==> src/rtl/pwm_multi_channel.sv <==
// Multi-channel PWM: shared prescaler and period counter, per-channel duty and polarity.
// Period, prescale, duty and mode are shadowed and take effect only at a period boundary.
module pwm_multi_channel #(
  parameter int NUM_CH         = 4,
  parameter int MOD_WIDTH      = 8,
  parameter int PRESCALE_WIDTH = 8,
  localparam int CH_W          = (NUM_CH > 1) ? $clog2(NUM_CH) : 1
) (
  input  logic                      clk,
  input  logic                      rst,
  input  logic                      en,
  input  logic                      center_mode,
  input  logic                      wr_period,
  input  logic [MOD_WIDTH-1:0]      period_in,
  input  logic [PRESCALE_WIDTH-1:0] prescale_in,
  input  logic                      wr_duty,
  input  logic [CH_W-1:0]           duty_ch,
  input  logic [MOD_WIDTH:0]        duty_in,
  input  logic [NUM_CH-1:0]         pol,
  output logic [NUM_CH-1:0]         pwm_out,
  output logic                      period_strobe,
  output logic                      busy
);

  logic [MOD_WIDTH-1:0]      r_per_s, r_per_a, r_cnt;
  logic [PRESCALE_WIDTH-1:0] r_psc_s, r_psc_a, r_psc;
  logic [MOD_WIDTH:0]        r_duty_s [NUM_CH];
  logic [MOD_WIDTH:0]        r_duty_a [NUM_CH];
  logic                      r_center_a, r_dir_down, r_busy, r_strobe;
  logic [NUM_CH-1:0]         r_pwm;

  logic [NUM_CH-1:0]         w_raw;
  logic [MOD_WIDTH-1:0]      w_cnt_next;
  logic                      w_tick, w_boundary, w_dir_next, w_duty_ok;

  assign w_tick    = (r_psc == r_psc_a);
  assign w_duty_ok = (32'(duty_ch) < NUM_CH);

  // Next counter value, direction and boundary flag, assuming this cycle is a tick.
  always_comb begin
    w_cnt_next = r_cnt;
    w_dir_next = r_dir_down;
    w_boundary = 1'b0;
    if (!r_center_a) begin
      if (r_cnt >= r_per_a) begin
        w_cnt_next = '0;
        w_boundary = 1'b1;
      end else begin
        w_cnt_next = r_cnt + 1'b1;
      end
    end else if (r_per_a == '0) begin
      w_cnt_next = '0;
      w_boundary = 1'b1;
    end else if (!r_dir_down && (r_cnt < r_per_a)) begin
      w_cnt_next = r_cnt + 1'b1;
    end else begin
      w_cnt_next = r_cnt - 1'b1;
      w_boundary = (w_cnt_next == '0);
      w_dir_next = !w_boundary;
    end
  end

  always_comb begin
    for (int i = 0; i < NUM_CH; i++) begin
      w_raw[i] = ({1'b0, r_cnt} < r_duty_a[i]);
    end
  end

  always_ff @(posedge clk) begin
    if (rst) begin
      r_per_s    <= '0;
      r_per_a    <= '0;
      r_psc_s    <= '0;
      r_psc_a    <= '0;
      r_psc      <= '0;
      r_cnt      <= '0;
      r_center_a <= 1'b0;
      r_dir_down <= 1'b0;
      r_busy     <= 1'b0;
      r_strobe   <= 1'b0;
      r_pwm      <= '0;
      for (int i = 0; i < NUM_CH; i++) begin
        r_duty_s[i] <= '0;
        r_duty_a[i] <= '0;
      end
    end else begin
      if (wr_period) begin
        r_per_s <= period_in;
        r_psc_s <= prescale_in;
      end
      if (wr_duty && w_duty_ok) begin
        r_duty_s[duty_ch] <= duty_in;
      end
      r_strobe <= 1'b0;
      r_pwm    <= ((r_busy && en) ? w_raw : '0) ^ pol;

      // Loads below read the shadow before this cycle's writes land.
      if (!en || !r_busy || (w_tick && w_boundary)) begin
        r_per_a    <= r_per_s;
        r_psc_a    <= r_psc_s;
        r_center_a <= center_mode;
        for (int i = 0; i < NUM_CH; i++) begin
          r_duty_a[i] <= r_duty_s[i];
        end
      end

      if (!en) begin
        r_busy     <= 1'b0;
        r_psc      <= '0;
        r_cnt      <= '0;
        r_dir_down <= 1'b0;
      end else if (!r_busy) begin
        r_busy     <= 1'b1;
        r_psc      <= '0;
        r_cnt      <= '0;
        r_dir_down <= 1'b0;
        r_strobe   <= 1'b1;
      end else if (w_tick) begin
        r_psc      <= '0;
        r_cnt      <= w_cnt_next;
        r_dir_down <= w_dir_next;
        r_strobe   <= w_boundary;
      end else begin
        r_psc <= r_psc + 1'b1;
      end
    end
  end

  assign pwm_out       = r_pwm;
  assign period_strobe = r_strobe;
  assign busy          = r_busy;

endmodule

==> config.mk <==
export PLATFORM = ihp-sg13g2
export DESIGN_NAME = pwm_multi_channel
export DESIGN_NICKNAME = d
export VERILOG_FILES = /design/src/rtl/pwm_multi_channel.sv
export SDC_FILE = /design/constraint.sdc
export NUM_CORES = 1
export LEC_CHECK = 0
export BUFFER_PORTS_ARGS = -buffer_cell sg13g2_buf_2
export CAP_MARGIN = 25
export CORE_MARGIN = 25
export CORE_UTILIZATION = 55
export DETAILED_ROUTE_END_ITERATION = 6
export PLACE_DENSITY = 0.73
export SYNTH_ARGS = -nofsm -noshare
export SYNTH_HDL_FRONTEND = slang
export SYNTH_SLANG_ARGS = --single-unit
==> constraint.sdc <==
create_clock -name clk -period 1.85 [get_ports clk]
set_clock_uncertainty 0.1 [all_clocks]
set_input_delay 0.37 -clock clk [delete_from_list [all_inputs] [get_ports clk]]
set_output_delay 0.37 -clock clk [all_outputs]
set_load 0.01 [all_outputs]
==> results.ini, run 1 <==
[status]
status=finished, violations left
violations=max-fanout violations

[worst_setup_path]
start_kind=flip-flop
critPathRequiredTime_ps=1970
cp-end-kind=flip-flop
crit_fanout=8
cp.arrival_ps=1860
critical_path.cell_chain=xor2_1 -> nor3_2 -> a221oi_1 -> o21ai_1 -> a21oi_1 -> buf_4 -> buf_1 -> nand2_1 -> o21ai_1
crit_top_cell=o21ai_1
crit_slowest_cell=a221oi_1
critPathKind=reg2reg
slowest_delay_ps=260

[pwr]
combPwrFrac_pct=5.2
swShare_pct=16.1
peakVddDrop_uv=15700
p_sw_w=0.00127
seq_power_share_pct=49.7
intPower_w=0.00661
clockPowerShare_pct=45.1
leakage_nw=480
p_total_w=0.00788
powerDensity_mw_per_mm2=527

[clocking]
clock_path_buffers=3
cts.reportedPaths.clkPinSlew_ps=20
hold_buffers=0
cts_tree=done
cts-root-buf=buf_8
clock_latency_ps=360
h-tree-depth=5
clock-sinks=128
numCtsBuffers=49

[detailed_routing]
route.detailed.drc=0
vias=5463
routedWlPerCell_um=23.1
vias_per_cell=5.50
first_pass_iters=4
drt.antenna.violating_nets=0
drt_wl_total_um=22900
drt_iter0_drc=257

[logic_synthesis]
yosys_warnings=1
netlist_area_sq_mm=0.0121
synth_cells=756
synth_comb_area_leader=simple AND/OR/NAND/NOR gates
synth_xor_xnor_area_share_pct=2.75
synth_simple_gate_area_share_pct=24.2
seq_area_frac_synth_pct=51.6
syn_area_per_cell_sq_um=16.1
ys_ff_latch=128
synth_compound_area_share_pct=11.2
yosysUniqueCellTypes=34
synthMuxAreaShare_pct=3.59

[job]
cap_violations=0

[final_layout]
layoutNonFillerInstCount=994
drive_gt1_share_pct=11.3
antenna_cells=0
synthToLayoutAreaGrowth_pct=23.1
nNetsFinal=1033
final_util_pct=70.4
final_area_sq_mm=0.0149

[global_route]
grt.total_usage_pct=8.00
grt_overflow=0
grt_pass1_vias=5775
antenna_found_initial=0
grt_max_degree=17
grt_pass1_wl_um=36500

[sta]
period_needed_ps=1740
worstMarginPinSlew_ps=478
drv_fanout=1
maxSlewViolCount=0
fin_crit_sh_pct=94.0
slew_headroom_pct=80.9
fmax_mhz=575
finalWorstSetupSlack_ps=112
final-hold-violation-count=0
finalSetupViolations=0

[floorplan]
die_area_sq_mm=0.0394
pin_count=43
tap_cells=0
die_h_um=199
die_x_um=199
num_rows=38
design.core.area_sq_mm=0.0212
initial_core_util_pct=57.2

[placed_design]
hpwlAfterDp_um=17600
dpl_cell_area_sq_mm=0.0134
port_buffers=42
dp.cells=942
place_ws_ps=108
globalplace.congestion=0.504

[worst_hold_path]
min_path_type=in2reg

[cell usage after synthesis (all sizes together)]
master / count / share of area, %
nor3: 20 / 1.6
or2: 3 / 0.22
a22oi: 4 / 0.36
tiehi: 1 / 0.060
a21o: 6 / 0.63
xor2: 15 / 1.8
nand4: 8 / 0.72
nand2b: 73 / 5.5
nor2b: 45 / 3.4
and2: 11 / 0.82
nand3b: 2 / 0.21
or4: 1 / 0.12
mux2: 24 / 3.6
nand2: 125 / 7.5
xnor2: 8 / 0.96
nor4: 10 / 1.2
a221oi: 8 / 0.96
o21ai: 76 / 5.7
buf: 48 / 4.5
nor2: 35 / 2.1
nand3: 11 / 0.82
a21oi: 47 / 3.6
inv: 45 / 2.0
dfrbpq: 128 / 52
and3: 2 / 0.21
[critical path, delay by kind of cell (launching register included)]
kind            cells  cell delay (ps)
buf+inv             2              300
xor+xnor            1              160
flops               1              230
simple gates        2              160
compound gates      4              660
[kinds of logic (layout without fill, tap and decap cells)]
family / after synthesis / after routing
buf+inv: 93 / 204
mux: 24 / 24
other cells: 1 / 128
simple gates: 346 / 346
compound gates: 141 / 141
flops: 128 / 128
xor+xnor: 23 / 23
[layout make-up]
type / instances / area (sq um)
tie: 128 / 929
inverter: 45 / 247
multi-input combinational: 534 / 5080
timing repair buffer: 110 / 918
clock buffer: 49 / 1500
fill: 1030 / 6290
sequential: 128 / 6270
[stage by stage]
step / setup TNS (ps) / hold WS, ps
floorplan: 0 / 161
global placement: 0 / 175
detailed placement: 0 / 177
CTS: 0 / 65.0
global route: -2.37 / 71.9
finish: 0 / 85.6
[metal layers]
metal | global-route usage, % | wire, um | vias up
Metal4 | 0.338 | 1110 | 4
Metal5 | 0 | 59 | -
Metal1 | - | - | 2932
Metal3 | 13.5 | 10700 | 166
Metal2 | 18.7 | 11000 | 2361
[repair_timing]
action,CTS,global route
setup buffers,0,3
setup endpoints to repair,0,27
gates resized for setup,0,4
[placed cells by master (no fill, tap or decap), types with 2 or more instances in the layout]
master and count:
dfrbpq_1 128, tiehi 128, nand2_1 125, o21ai_1 76, nand2b_1 73, buf_1 55, buf_2 53, a21oi_1 45
nor2b_1 44, inv_1 44, nor2_1 35, buf_8 34, mux2_1 24, nor3_1 19, buf_16 16, xor2_1 15
nand3_1 11, and2_1 11, a221oi_1 8, nand4_1 8, xnor2_1 8, nor4_1 7, a21o_1 6, a22oi_1 4
nor4_2 3, or2_1 3, a21oi_2 2, nand3b_1 2, and3_1 2
[flip-flops by register name (all words and copies together), names as in the netlist, 4 cells and up]
name	cells
r_per_a	8
r_psc	8
r_cnt	8
r_duty_s	36
r_duty_a	36
pwm_out	4
r_per_s	8
r_psc_a	8
r_psc_s	8
[final timing paths]
check | cells past startpoint | from | endpoint | slack (ps)
hold reg to reg | 2 | r_duty_s[3][8] | r_duty_s[3][8] | 180
hold / removal | 2 | en | busy | 90
setup / recovery | 9 | r_cnt[2] | r_per_a[1] | 110
setup reg to reg | 9 | r_cnt[2] | r_per_a[1] | 110
[power by group through the flow]
stage          sequential [W]  combinational [W]  clock [W]
4_1_cts               0.00391           0.000397    0.00359
3_5_place_dp          0.00394           0.000393          0
3_3_place_gp          0.00394           0.000382          0
6_report              0.00391           0.000410    0.00355
2_1_floorplan         0.00393           0.000306          0
5_1_grt               0.00392           0.000455    0.00374
No activity file was read; power rests on OpenSTA's default activity.
==> run 2: changes to the inputs <==
==> constraint.sdc (replaced) <==
create_clock -name clk -period 1.85 [get_ports clk]
set_clock_uncertainty 0.1 [all_clocks]
set_input_delay 0.185 -clock clk [delete_from_list [all_inputs] [get_ports clk]]
set_output_delay 0.185 -clock clk [all_outputs]
set_load 0.01 [all_outputs]
==> results.ini, run 2 (same netlist as run 1, synthesis figures left out) <==
[status]
status=finished, violations left  ; unchanged
violations=max-fanout violations  ; unchanged

[global_route]
grt_pass1_wl_um=38500  ; was 36,500 um
antenna_found_initial=0  ; unchanged
grt.total_usage_pct=8.46  ; was 8.00%
grt_pass1_vias=5955  ; was 5,775
grt_max_degree=17  ; unchanged
grt_overflow=0  ; unchanged

[worst_setup_path]
cp.arrival_ps=1900  ; was 1860 ps
cp-startpoint=r_per_a[2]  ; was r_cnt[2]
crit_fanout=7  ; was 8
start_kind=flip-flop  ; unchanged
critical_path.cell_chain=xor2_1 -> nor3_2 -> a221oi_1 -> o21ai_1 -> buf_1 -> a21oi_2 -> buf_8 -> buf_2 -> nand2_1 -> o21ai_1  ; was xor2_1 -> nor3_2 -> a221oi_1 -> o21ai_1 -> a21oi_1 -> buf_4 -> buf_1 -> nand2_1 -> o21ai_1
critPathRequiredTime_ps=1970  ; about the same
slowest_delay_ps=290  ; was 260 ps
crit_slowest_cell=a221oi_1  ; unchanged
regToRegStartpoint=r_per_a[2]  ; was r_cnt[2]
critPathKind=reg2reg  ; unchanged
crit_top_cell=o21ai_1  ; unchanged
cp-end-kind=flip-flop  ; unchanged
path_buf_inv=3  ; was 2
cp_top_family=compound AO/OA/AOI/OAI gates  ; unchanged

[detailed_routing]
drt_wl_total_um=24300  ; was 22,900 um
drt.antenna.violating_nets=0  ; unchanged
first_pass_iters=5  ; was 4
route.detailed.drc=0  ; unchanged
wl_metal4_um=953  ; was 1110 um
drt_iter0_drc=271  ; was 257
vias_per_cell=5.60  ; was 5.50
wl_metal3_um=11000  ; was 10,700 um
drt-metal2-wl_um=12300  ; was 11,000 um
routedWlPerCell_um=23.5  ; was 23.1 um
vias=5797  ; was 5,463

[sta]
maxSlewViolCount=0  ; unchanged
fin_crit_sh_pct=96.3  ; was 94.0%
slew_headroom_pct=80.1  ; was 80.9%
fmax_mhz=561  ; was 575 MHz
finalSetupViolations=0  ; unchanged
drv_fanout=1  ; unchanged
final-hold-violation-count=0  ; unchanged
finalWorstSetupSlack_ps=69.0  ; was 112 ps
period_needed_ps=1780  ; was 1740 ps
worstMarginPinSlew_ps=498  ; was 478 ps
rsz0062_at_grt=true
hold_slack_ps=47.7  ; was 85.6 ps

[floorplan]
tap_cells=0  ; unchanged
pin_count=43  ; unchanged
die_area_sq_mm=0.0394  ; unchanged
initial_core_util_pct=57.2  ; unchanged
die_x_um=199  ; unchanged
num_rows=38  ; unchanged
die_h_um=199  ; unchanged
design.core.area_sq_mm=0.0212  ; unchanged

[placed_design]
place_ws_ps=56.4  ; was 108 ps
dp.cells=942  ; unchanged
port_buffers=42  ; unchanged
hpwlAfterDp_um=17900  ; was 17,600 um
dpl_cell_area_sq_mm=0.0134  ; about the same
globalplace.congestion=0.505  ; was 0.504

[final_layout]
drive_gt1_share_pct=11.3  ; about the same
mostFrequentLayoutCells=128 x tiehi, 125 x nand2_1, 124 x dfrbpq_1  ; was 128 x dfrbpq_1, 128 x tiehi, 125 x nand2_1
antenna_cells=0  ; unchanged
regArea_sq_mm=0.00628  ; was 0.00627 sq mm
synthToLayoutAreaGrowth_pct=28.4  ; was 23.1%
layoutNonFillerInstCount=1035  ; was 994
final_common_cell=tiehi
fillerInstances=940  ; was 1,030
multi_input_area_sq_mm=0.00509  ; was 0.00508 sq mm
nNetsFinal=1074  ; was 1,033
final_area_sq_mm=0.0156  ; was 0.0149 sq mm
top_regs=r_duty_a (36), r_duty_s (36)  ; unchanged

[job]
cap_violations=0  ; unchanged

[clocking]
clock-sinks=128  ; unchanged
clock_path_buffers=3  ; unchanged
clock_latency_ps=370  ; was 360 ps
h-tree-depth=5  ; unchanged
numCtsBuffers=49  ; unchanged
cts_tree=done  ; unchanged
cts-root-buf=buf_8  ; unchanged
cts.reportedPaths.clkPinSlew_ps=20  ; about the same

[worst_hold_path]
min_path_type=in2reg  ; unchanged
min_from=wr_duty  ; was en

[pwr]
seq_power_share_pct=49.3  ; was 49.7%
clockPowerShare_pct=44.9  ; was 45.1%
p_sw_w=0.00130  ; was 0.00127 W
peakVddDrop_uv=5540  ; was 15,700 uV
intPower_w=0.00665  ; was 0.00661 W
combPwrFrac_pct=5.8  ; was 5.2%
leakage_nw=463  ; was 480 nW
swShare_pct=16.4  ; was 16.1%
powerDensity_mw_per_mm2=510  ; was 527 mW/mm^2

## run 2: cell type report
class                           instances  area share (%)
Multi-Input combinational cell        534            32.7
Inverter                               45            1.58
Timing Repair Buffer                  151            9.89
Tie cell                              128            5.96
Sequential cell                       128            40.3
Clock buffer                           49            9.65
## run 2: worst paths after layout
check / to / slack [ps] / cells after the start
max reg2reg: r_duty_a[3][2] / 70 / 10
min: r_duty_s[3][8] / 50 / 5
max: r_duty_a[3][2] / 70 / 10
min reg2reg: r_duty_s[3][4] / 190 / 2
## run 2: through the flow
step | power (W) | TNS (ps) | utilization (%)
after floorplan | 0.00424 | 0 | -
after global placement | 0.00432 | 0 | 63.1
after detailed placement | 0.00434 | 0 | 63.1
after CTS | 0.00796 | 0 | 72.9
after global routing | 0.00818 | -106 | 73.4
final | 0.00795 | 0 | 73.4
## run 2: timing repair
action | 4_1_cts | 5_1_grt
hold buffers | 35 | 0
setup buffers | 0 | 9
endpoints found under the setup margin | 0 | 53
endpoints found under the hold margin | 59 | 0
resized for setup | 0 | 13
## run 2: power groups by stage
stage	logic, W	clock network, W	registers, W
floorplan	0.000306	0	0.00393
global placement	0.000379	0	0.00394
detailed placement	0.000392	0	0.00394
CTS	0.000441	0.00360	0.00392
global route	0.000511	0.00374	0.00392
finish	0.000464	0.00357	0.00392
## run 2: worst min-delay path: stages
cell     delay (ps)
buf_2            60
inv_1            50
nor2_1           70
nand2_1          50
o21ai_1          50
## run 2: routing by layer
metal	up-vias	global-route usage [%]	part of all wire (%)
Metal3	159	13.8	45
Metal1	3030	-	-
Metal4	2	0.293	3.9
Metal2	2606	20.5	51
Metal5	-	0	0.012
